--- src/rtl/seq_recognizer_pkg.sv ---
// Shared types and helpers for the programmable sequence recognizer.
// Holds the state encoding and the header lookup used by the next-state logic.
package seq_recognizer_pkg;

  typedef enum logic [1:0] {
    IDLE   = 2'b00,
    ACTIVE = 2'b01,
    DONE   = 2'b10,
    ERROR  = 2'b11
  } state_e;

  localparam state_e RESET_STATE_C   = IDLE;
  localparam state_e DEFAULT_STATE_C = ERROR;

  localparam int MAX_SEQ_C    = 8;
  localparam int MAX_DATA_W_C = 32;

  typedef struct packed {
    logic       hit;
    logic [2:0] idx;
  } hdr_match_t;

  typedef logic [MAX_SEQ_C-1:0][MAX_DATA_W_C-1:0] hdr_tbl_t;

  // Lowest-index header equal to sym; headers are distinct so at most one hits.
  function automatic hdr_match_t match_header(input hdr_tbl_t                 hdrs,
                                              input int unsigned              num,
                                              input logic [MAX_DATA_W_C-1:0] sym);
    hdr_match_t res;
    res = '0;
    for (int unsigned i = 0; i < MAX_SEQ_C; i++) begin
      if (i < num && !res.hit && hdrs[i] == sym) begin
        res.hit = 1'b1;
        res.idx = 3'(i);
      end
    end
    return res;
  endfunction

endpackage

--- src/rtl/seq_rec_next_state.sv ---
// Purely combinational next-state logic of the sequence recognizer, kept
// separate so it can be preserved or triplicated on its own.
module seq_rec_next_state
  import seq_recognizer_pkg::*;
#(
  parameter int DATA_W_G  = 3,
  parameter int NUM_SEQ_G = 2,
  parameter int SEQ_LEN_G = 3,
  parameter logic [0:NUM_SEQ_G-1][0:SEQ_LEN_G-1][DATA_W_G-1:0] SEQ_TABLE_G =
    {{3'd1, 3'd2, 3'd3}, {3'd4, 3'd5, 3'd6}},
  parameter logic [DATA_W_G-1:0] IDLE_SYM_G = '0,
  parameter int SEQ_W_G = 1,
  parameter int POS_W_G = 2
) (
  (* dont_touch = "true" *) input  state_e              state_i,
  (* dont_touch = "true" *) input  logic [SEQ_W_G-1:0]  seq_id_i,
  (* dont_touch = "true" *) input  logic [POS_W_G-1:0]  pos_i,
  (* dont_touch = "true" *) input  logic                timeout_hit_i,
  (* dont_touch = "true" *) input  logic [DATA_W_G-1:0] data_i,
  (* dont_touch = "true" *) input  logic                valid_i,
  (* dont_touch = "true" *) output state_e              state_d_o,
  (* dont_touch = "true" *) output logic [SEQ_W_G-1:0]  seq_id_d_o,
  (* dont_touch = "true" *) output logic [POS_W_G-1:0]  pos_d_o
);

  localparam logic [POS_W_G-1:0] LAST_POS_C = POS_W_G'(SEQ_LEN_G - 1);

  hdr_tbl_t   hdrs;
  hdr_match_t hm;

  always_comb begin
    hdrs = '0;
    for (int k = 0; k < NUM_SEQ_G; k++) begin
      hdrs[k] = MAX_DATA_W_C'(SEQ_TABLE_G[k][0]);
    end
    hm = match_header(hdrs, NUM_SEQ_G, MAX_DATA_W_C'(data_i));
  end

  always_comb begin
    state_d_o  = state_i;
    seq_id_d_o = seq_id_i;
    pos_d_o    = pos_i;
    case (state_i)
      IDLE: begin
        if (valid_i && hm.hit) begin
          state_d_o  = ACTIVE;
          seq_id_d_o = SEQ_W_G'(hm.idx);
          pos_d_o    = POS_W_G'(1);
        end
      end
      ACTIVE: begin
        if (timeout_hit_i) begin
          state_d_o = ERROR;
          pos_d_o   = '0;
        end else if (valid_i) begin
          if (data_i == SEQ_TABLE_G[seq_id_i][pos_i]) begin
            if (pos_i == LAST_POS_C) begin
              state_d_o = DONE;
              pos_d_o   = '0;
            end else begin
              pos_d_o = pos_i + 1'b1;
            end
          end else begin
            state_d_o = ERROR;
            pos_d_o   = '0;
          end
        end
      end
      DONE: begin
        // A new header here chains straight into the next sequence.
        if (valid_i) begin
          if (data_i == IDLE_SYM_G) begin
            state_d_o = IDLE;
          end else if (hm.hit) begin
            state_d_o  = ACTIVE;
            seq_id_d_o = SEQ_W_G'(hm.idx);
            pos_d_o    = POS_W_G'(1);
          end else begin
            state_d_o = ERROR;
          end
        end
      end
      ERROR: begin
        state_d_o = IDLE;
      end
      default: begin
        state_d_o = DEFAULT_STATE_C;
        pos_d_o   = '0;
      end
    endcase
  end

endmodule

--- src/rtl/seq_recognizer_fsm.sv ---
// Moore recognizer for NUM_SEQ_G programmable symbol sequences with
// timeout, match ID and a saturating error counter.
module seq_recognizer_fsm
  import seq_recognizer_pkg::*;
#(
  parameter int DATA_W_G  = 3,
  parameter int NUM_SEQ_G = 2,
  parameter int SEQ_LEN_G = 3,
  parameter logic [0:NUM_SEQ_G-1][0:SEQ_LEN_G-1][DATA_W_G-1:0] SEQ_TABLE_G =
    {{3'd1, 3'd2, 3'd3}, {3'd4, 3'd5, 3'd6}},
  parameter logic [DATA_W_G-1:0] IDLE_SYM_G = '0,
  parameter int TIMEOUT_G   = 4,
  parameter int ERR_CNT_W_G = 8,
  localparam int SEQ_W_C = (NUM_SEQ_G > 1) ? $clog2(NUM_SEQ_G) : 1,
  localparam int POS_W_C = $clog2(SEQ_LEN_G)
) (
  input  logic                   clk_i,
  input  logic                   rst_i,
  input  logic [DATA_W_G-1:0]    data_i,
  input  logic                   data_valid_i,
  input  logic                   clear_cnt_i,
  output logic [1:0]             state_o,
  output logic [SEQ_W_C-1:0]     seq_id_o,
  output logic [POS_W_C-1:0]     pos_o,
  output logic                   match_o,
  output logic                   error_o,
  output logic [ERR_CNT_W_G-1:0] err_cnt_o
);

  localparam int TO_W_C = (TIMEOUT_G > 0) ? $clog2(TIMEOUT_G + 1) : 1;
  localparam logic [TO_W_C-1:0] TO_LAST_C = TO_W_C'(TIMEOUT_G - 1);

  if (SEQ_LEN_G < 2) begin : g_len_chk
    $error("SEQ_LEN_G must be at least 2");
  end
  if (DATA_W_G > MAX_DATA_W_C || NUM_SEQ_G < 1 || NUM_SEQ_G > MAX_SEQ_C) begin : g_size_chk
    $error("DATA_W_G or NUM_SEQ_G out of supported range");
  end
  for (genvar a = 0; a < NUM_SEQ_G; a++) begin : g_hdr_chk
    if (SEQ_TABLE_G[a][0] == IDLE_SYM_G) begin : g_idle
      $error("a sequence header equals IDLE_SYM_G");
    end
    for (genvar b = a + 1; b < NUM_SEQ_G; b++) begin : g_dup
      if (SEQ_TABLE_G[a][0] == SEQ_TABLE_G[b][0]) begin : g_err
        $error("sequence headers are not distinct");
      end
    end
  end

  state_e                 state_q, state_d;
  logic [SEQ_W_C-1:0]     seq_id_q, seq_id_d;
  logic [POS_W_C-1:0]     pos_q, pos_d;
  logic                   match_q, match_d;
  logic [ERR_CNT_W_G-1:0] err_cnt_q, err_cnt_d;
  logic [TO_W_C-1:0]      to_cnt_q, to_cnt_d;
  logic                   timeout_hit;

  assign timeout_hit = (TIMEOUT_G != 0) && (state_q == ACTIVE) && !data_valid_i &&
                       (to_cnt_q == TO_LAST_C);

  seq_rec_next_state #(
    .DATA_W_G   (DATA_W_G),
    .NUM_SEQ_G  (NUM_SEQ_G),
    .SEQ_LEN_G  (SEQ_LEN_G),
    .SEQ_TABLE_G(SEQ_TABLE_G),
    .IDLE_SYM_G (IDLE_SYM_G),
    .SEQ_W_G    (SEQ_W_C),
    .POS_W_G    (POS_W_C)
  ) u_next_state (
    .state_i      (state_q),
    .seq_id_i     (seq_id_q),
    .pos_i        (pos_q),
    .timeout_hit_i(timeout_hit),
    .data_i       (data_i),
    .valid_i      (data_valid_i),
    .state_d_o    (state_d),
    .seq_id_d_o   (seq_id_d),
    .pos_d_o      (pos_d)
  );

  always_comb begin
    to_cnt_d = '0;
    if ((TIMEOUT_G != 0) && (state_q == ACTIVE) && !data_valid_i && (state_d == ACTIVE)) begin
      to_cnt_d = to_cnt_q + 1'b1;
    end
    match_d = (state_d == DONE) && (state_q != DONE);
    // ERROR always leaves after one cycle, so every ERROR next-state is a fresh entry.
    err_cnt_d = err_cnt_q;
    if (clear_cnt_i) begin
      err_cnt_d = '0;
    end else if ((state_d == ERROR) && (err_cnt_q != '1)) begin
      err_cnt_d = err_cnt_q + 1'b1;
    end
  end

  always_ff @(posedge clk_i) begin
    if (rst_i) begin
      state_q   <= RESET_STATE_C;
      seq_id_q  <= '0;
      pos_q     <= '0;
      match_q   <= 1'b0;
      err_cnt_q <= '0;
      to_cnt_q  <= '0;
    end else begin
      state_q   <= state_d;
      seq_id_q  <= seq_id_d;
      pos_q     <= pos_d;
      match_q   <= match_d;
      err_cnt_q <= err_cnt_d;
      to_cnt_q  <= to_cnt_d;
    end
  end

  assign state_o   = state_q;
  assign seq_id_o  = seq_id_q;
  assign pos_o     = pos_q;
  assign match_o   = match_q;
  assign error_o   = (state_q == ERROR);
  assign err_cnt_o = err_cnt_q;

endmodule

--- config.mk ---
export PLATFORM = ihp-sg13g2
export DESIGN_NAME = seq_recognizer_fsm
export DESIGN_NICKNAME = d
export VERILOG_FILES = /design/src/rtl/seq_recognizer_pkg.sv /design/src/rtl/seq_rec_next_state.sv /design/src/rtl/seq_recognizer_fsm.sv
export SDC_FILE = /design/constraint.sdc
export NUM_CORES = 1
export LEC_CHECK = 0
export BUFFER_PORTS_ARGS = -buffer_cell sg13g2_buf_2
export CORE_AREA = 20 20 83 86
export CTS_CLUSTER_SIZE = 8
export DETAILED_ROUTE_END_ITERATION = 12
export DIE_AREA = 0 0 103 106
export PLACE_DENSITY = 0.72
export SYNTH_ARGS = -nofsm -noshare
export SYNTH_HDL_FRONTEND = slang
export SYNTH_SLANG_ARGS = --single-unit
--- constraint.sdc ---
create_clock -name clk_i -period 3.1 [get_ports clk_i]
set_input_delay 0.31 -clock clk_i [delete_from_list [all_inputs] [get_ports clk_i]]
set_output_delay 0.31 -clock clk_i [all_outputs]
set_load 0.02 [all_outputs]
=== Word-level counts from Yosys, hierarchy flattened ===
Index checks and enable logic that the tools add are counted.

* Bits in registers: 17
* Bits of input ports: 7
* Output and inout bits: 15
* Word-level logic and storage cells: 80

* $add $sub $neg: 3
* Reductions and logical operators: 17
* Order comparisons: 2
* Eq/ne operators: 18
* Bitwise operators: 3
* Mux-type cells: 31

{| class="wikitable"
|+ Operator list
! cell !! count
|-
| $mux 2 || 16
|-
| $mux 9 || 3
|-
| $eq 2x2->1 const B || 5
|-
| $add 8x1->8 const B || 1
|-
| $mux 4 || 2
|-
| $ne 8x8->1 const B || 1
|-
| $pmux 2 s4 || 1
|-
| $logic_and 1x1->1 || 7
|-
| $bmux 3 s2 || 1
|-
| $mux 3 || 2
|-
| $ne 2x2->1 const B || 3
|-
| $pmux 2 s3 || 1
|-
| $reduce_and 6->1 || 1
|-
| $reduce_and 5->1 || 1
|-
| $eq 2x1->1 const B || 2
|-
| $mux 1 || 4
|-
| $ne 2x1->1 const B || 2
|-
| $reduce_or 2->1 || 2
|-
| $add 3x1->3 const B || 1
|-
| $eq 1x3->1 const A || 1
|-
| $eq 3x2->1 const B || 1
|-
| $eq 3x3->1 || 1
|-
| $eq 3x3->1 const A || 1
|-
| $ge 3x3->1 const B || 1
|-
| 12 further kinds || 13
|}

=== Longest topological paths before layout ===
* Depth in word-level cells: 16
* Depth in mapped cells: 7
* Mapped depth without buffers: 6

=== Cells and area by module ===
From an unflattened synthesis, not the netlist that was laid out.

* Cell total of the unflattened synthesis: 124
* Area total of the unflattened synthesis: 1,865.1 µm²

{| class="wikitable"
|+ By module, submodules not included
! module !! area each (µm²) !! sequential area each (µm²) !! cells an instance !! times used
|-
| seq_recognizer_fsm || 1,369.9 || 832.8 || 74 || 1
|-
| seq_rec_next_state || 495.2 || 0.0 || 50 || 1
|}

=== Worst setup path before layout ===
Ideal clock, no wire load.

* Path kind: input port to flip-flop
* From: in data_i[0]
* To: reg err_cnt_q[0], in the netlist err_cnt_o[0]
* Slack: 1,840 ps
* Path buffers: 1
* Cell stages on the path: 7
* Arrival: 1,138 ps
* Required time: 2,978 ps
* Library setup time: 122 ps
* Cell sequence: nor2b_1 > a22oi_1 > o21ai_1 > or3_1 > buf_4 > a221oi_1 > mux2_1

* Cells in the longest elaborated chain, start to end: 11
* Elaborated cells between the ends (all ways): 19
* Those cells by class: eq/ne (4); mux (10); reduce/logical (5)

{| class="wikitable"
|+ RTL lines
! what !! RTL line !! source
|-
| start, declared || seq_recognizer_fsm.sv:19 || <nowiki>input logic [DATA_W_G-1:0] data_i,</nowiki>
|-
| $eq 1x3->1 || seq_recognizer_pkg.sv:32 || <nowiki>if (i < num && !res.hit && hdrs[i] == sym) begin</nowiki>
|-
| $mux 4 || seq_recognizer_pkg.sv:32 ||
|-
| $logic_not 1->1 || seq_recognizer_pkg.sv:32 ||
|-
| $logic_and 1x1->1 || seq_recognizer_pkg.sv:32 ||
|-
| $mux 4 || seq_recognizer_pkg.sv:32 ||
|-
| $mux 2 || seq_rec_next_state.sv:74 || <nowiki>end else if (hm.hit) begin</nowiki>
|-
| $mux 2 || seq_rec_next_state.sv:72 || <nowiki>if (data_i == IDLE_SYM_G) begin</nowiki>
|-
| $mux 2 || seq_rec_next_state.sv:71 || <nowiki>if (valid_i) begin</nowiki>
|-
| $pmux 2 s4 (*) || seq_rec_next_state.sv:43 || <nowiki>case (state_i)</nowiki>
|-
| $eq 2x2->1 (*) || seq_recognizer_fsm.sv:91 || <nowiki>end else if ((state_d == ERROR) && (err_cnt_q != '1)) begin</nowiki>
|-
| $logic_and 1x1->1 (*) || seq_recognizer_fsm.sv:91 ||
|-
| end signal, assigned || seq_recognizer_fsm.sv:109 || <nowiki>err_cnt_q <= err_cnt_d;</nowiki>
|-
| end, declared || seq_recognizer_fsm.sv:54 || <nowiki>logic [ERR_CNT_W_G-1:0] err_cnt_q, err_cnt_d;</nowiki>
|}

Every way passes the cells marked *; elsewhere a longest branch is shown, timed or not.
A chain may end at the register's enable or synchronous reset.

=== Final worst setup path ===
* From: reg seq_id_q, in the netlist seq_id_o
* To: reg err_cnt_q[2], in the netlist err_cnt_o[2]

* Cells in the longest elaborated chain, start to end: 14

{| class="wikitable"
|+ RTL lines
! what !! RTL line !! source
|-
| start, declared || seq_recognizer_fsm.sv:51 || <nowiki>logic [SEQ_W_C-1:0] seq_id_q, seq_id_d;</nowiki>
|-
| start signal, assigned || seq_recognizer_fsm.sv:106 || <nowiki>seq_id_q <= seq_id_d;</nowiki>
|-
| $not 1->2 (implied by the code) || seq_rec_next_state.sv:56 || <nowiki>if (data_i == SEQ_TABLE_G[seq_id_i][pos_i]) begin</nowiki>
|-
| $mux 9 (implied by the code) (3 in a row) || seq_rec_next_state.sv:56 ||
|-
| $bmux 3 s2 || seq_rec_next_state.sv:56 ||
|-
| $mux 3 (implied by the code) (2 in a row) || seq_rec_next_state.sv:56 ||
|-
| $eq 3x3->1 || seq_rec_next_state.sv:56 ||
|-
| $mux 2 || seq_rec_next_state.sv:56 ||
|-
| $mux 2 || seq_rec_next_state.sv:55 || <nowiki>end else if (valid_i) begin</nowiki>
|-
| $mux 2 || seq_rec_next_state.sv:52 || <nowiki>if (timeout_hit_i) begin</nowiki>
|-
| $pmux 2 s4 || seq_rec_next_state.sv:43 ||
|-
| $eq 2x2->1 || seq_recognizer_fsm.sv:91 ||
|-
| $logic_and 1x1->1 || seq_recognizer_fsm.sv:91 ||
|}

Every way passes these cells. The select of a mux whose other input is x is not followed.

==> out/metrics.yaml <==
status: "finished, final reports clean"
htreeDepth: 2
hold_ws_ps: 285.7
crit_type: "reg2reg"
peakVddDrop_v: 0.001768
row_count: 16
synth.yosys.seq_area_share: 0.4242
antenna_found_initial: 0
portBuffers: 21
gr-usage-metal3: 0.07637
ctsResizeCount: 0
ys_types: 27
drv_fanout: 0
nFillCells: 220
ctsLongestPathBuffers: 2
report.final.setup_viol: 0
cap_viol_max_count: 0
numCtsBuffers: 5
syn_inst: 133
cts_root_buf: "buf_2"
post-cts-setup-buffer-count: 0
clock-sinks: 17
cts_hold_buf: 0
clock_latency_ps: 190
rsz0062_at_grt: "no"
place_hpwl_mm: 2.812
tap_cells: 0
dr_wl_metal4_um: 118
num_antenna_cells: 0
p_leak_nw: 98.04
worst_slew_pin_slew_ps: 228.9
required_ps: 3170
start_kind: "flip-flop"
first_pass_iters: 4
grtUsageTotal: 0.04942
crit_fanout: 7
synthToLayoutAreaGrowth_pct: 16.91
synth_top_area_cell: "dfrbpq_1"
fin_crit_sh: 0.4400
via_count: 1004
viasPerCell: 5.737
cts_tree: "done"
multi_input_area_um2: 1027
grt_overflow: 0
grt.busiest_layer: "Metal2"
metal2_usage: 0.1292
yosysWarnings: 36
die_area_um2: 10920
nets: 181
gp_congestion: 0.4809
cp.arrival_ps: 1430
slew_headroom: 0.9087
antenna_left: 0
hold_viol: 0
synth_common_cells: "17 x dfrbpq_1, 17 x nor2_1, 12 x and2_1"
wl_metal3_mm: 1.585
hp-class: "in2reg"
clkSlewWorstSetupHoldPaths_ps: 60
skew_ps: 10.75
synth_area_leaders: "dfrbpq_1 42%, nor2_1 6.3%, a221oi_1 5.9%"
die_y_um: 106
synth_top_area_share: 0.4242
drv_slew: 0
die_w_um: 103
power_density_nw_per_um2: 190.2
max_freq_ghz: 0.7332
synth_flop_cell: "dfrbpq_1"
grt_max_degree: 9
metal4_usage: 0
avgSynthCellArea_um2: 14.76
routed_wirelength_mm: 3.561
drc_errors: 0
io_pins: 22
drt-metal2-wl_mm: 1.857
regArea_um2: 832.8
layout-drive-gt1-share: 0.1657
initial_core_util: 0.5202
ys_ff_latch: 17
grt_first_pass_wirelength_mm: 6.033
end_kind: "flip-flop"
synth_area_um2: 1963
core-area_um2: 3774
wl_per_cell_um: 20.35
setup_tns_ps: 0
fin_crit_ps: 1364
drt_iter0_markers: 79
grt_pass1_vias: 1046
[final cells by class]
type / count / area share
multi-input cells: 102 / 0.4474
flip-flops and latches: 17 / 0.3628
repair buffers: 24 / 0.09249
tie cells: 17 / 0.05375
clock buffers: 5 / 0.01976
inverters: 7 / 0.01660
clock inverters: 3 / 0.007115
[worst paths after layout]
kind,from,to,slack [ps],depth (start not counted)
hold reg to reg,to_cnt_q[2]$_SDFF_PP0_,to_cnt_q[2]$_SDFF_PP0_,290,2
setup reg to reg,seq_id_o$_SDFFE_PP0P_,err_cnt_o[2]$_SDFFE_PP0P_,1740,6
setup / recovery,seq_id_o$_SDFFE_PP0P_,err_cnt_o[2]$_SDFFE_PP0P_,1740,6
hold / removal,rst_i,match_o$_SDFF_PP0_,290,2
[metrics by stage]
stage	setup WS [ps]	utilization	std cells	power, mW	cell area [um^2]
2_1_floorplan	1840	-	149	0.3410	2079
4_1_cts	1753	0.6082	175	0.4382	2295
3_3_place_gp	1650	0.5918	167	0.3536	2234
5_1_grt	1673	0.6082	175	0.4521	2295
6_report	1736	0.6082	175	0.4365	2295
3_5_place_dp	1607	0.5918	167	0.3544	2234
[worst max-delay path: stages (launching register included)]
cell and delay [ps]:
dfrbpq_1 240, nor2b_1 100, a22oi_1 150, o21ai_1 110, or3_1 240, a221oi_1 210, mux2_1 200
[cell usage in the layout, fill, tap and decap left out]
cell	n
a21o_1	1
a21oi_1	5
a21oi_2	1
a221oi_1	8
a22oi_1	3
and2_1	12
and4_1	1
buf_1	3
buf_2	26
dfrbpq_1	17
inv_1	10
mux2_1	6
nand2_1	8
nand2_2	1
nand2b_1	3
nand3_1	2
nand4_1	2
nor2_1	17
nor2b_1	9
nor3_1	4
nor4_1	5
o21ai_1	9
or2_1	2
or3_1	1
or3_2	1
tiehi	17
xnor2_1	1
[flip-flops by register name, indices dropped and copies added, names as in the netlist]
register and cells:
err_cnt_o 8, to_cnt_q 3, pos_o 2, state_o 2, match_o 1, seq_id_o 1
[cells by family (layout without fill, tap and decap cells)]
group | after synthesis | after routing | synth area share
other | 1 | 17 | 0.003697
AOI/OAI and AO/OA | 27 | 27 | 0.1543
and+or+nand+nor | 68 | 68 | 0.3059
DFF | 17 | 17 | 0.4242
xor gates and xnor gates | 1 | 1 | 0.007394
buffers and inverters | 13 | 39 | 0.04899
muxes | 6 | 6 | 0.05546
[routing by layer]
layer   up-vias  share of wire
Metal3       25           0.45
Metal2      435           0.52
Metal4        0          0.033
Metal1      544              -
Metal5        -              0
[power by group]
| group | total (mW) | internal (mW) | switching (mW) |
|---|---|---|---|
| logic | 0.0449 | 0.0163 | 0.0285 |
| clock network | 0.0863 | 0.0350 | 0.0513 |
| registers | 0.305 | 0.301 | 0.00407 |
Note: power is estimated with default switching activity, not from simulation.
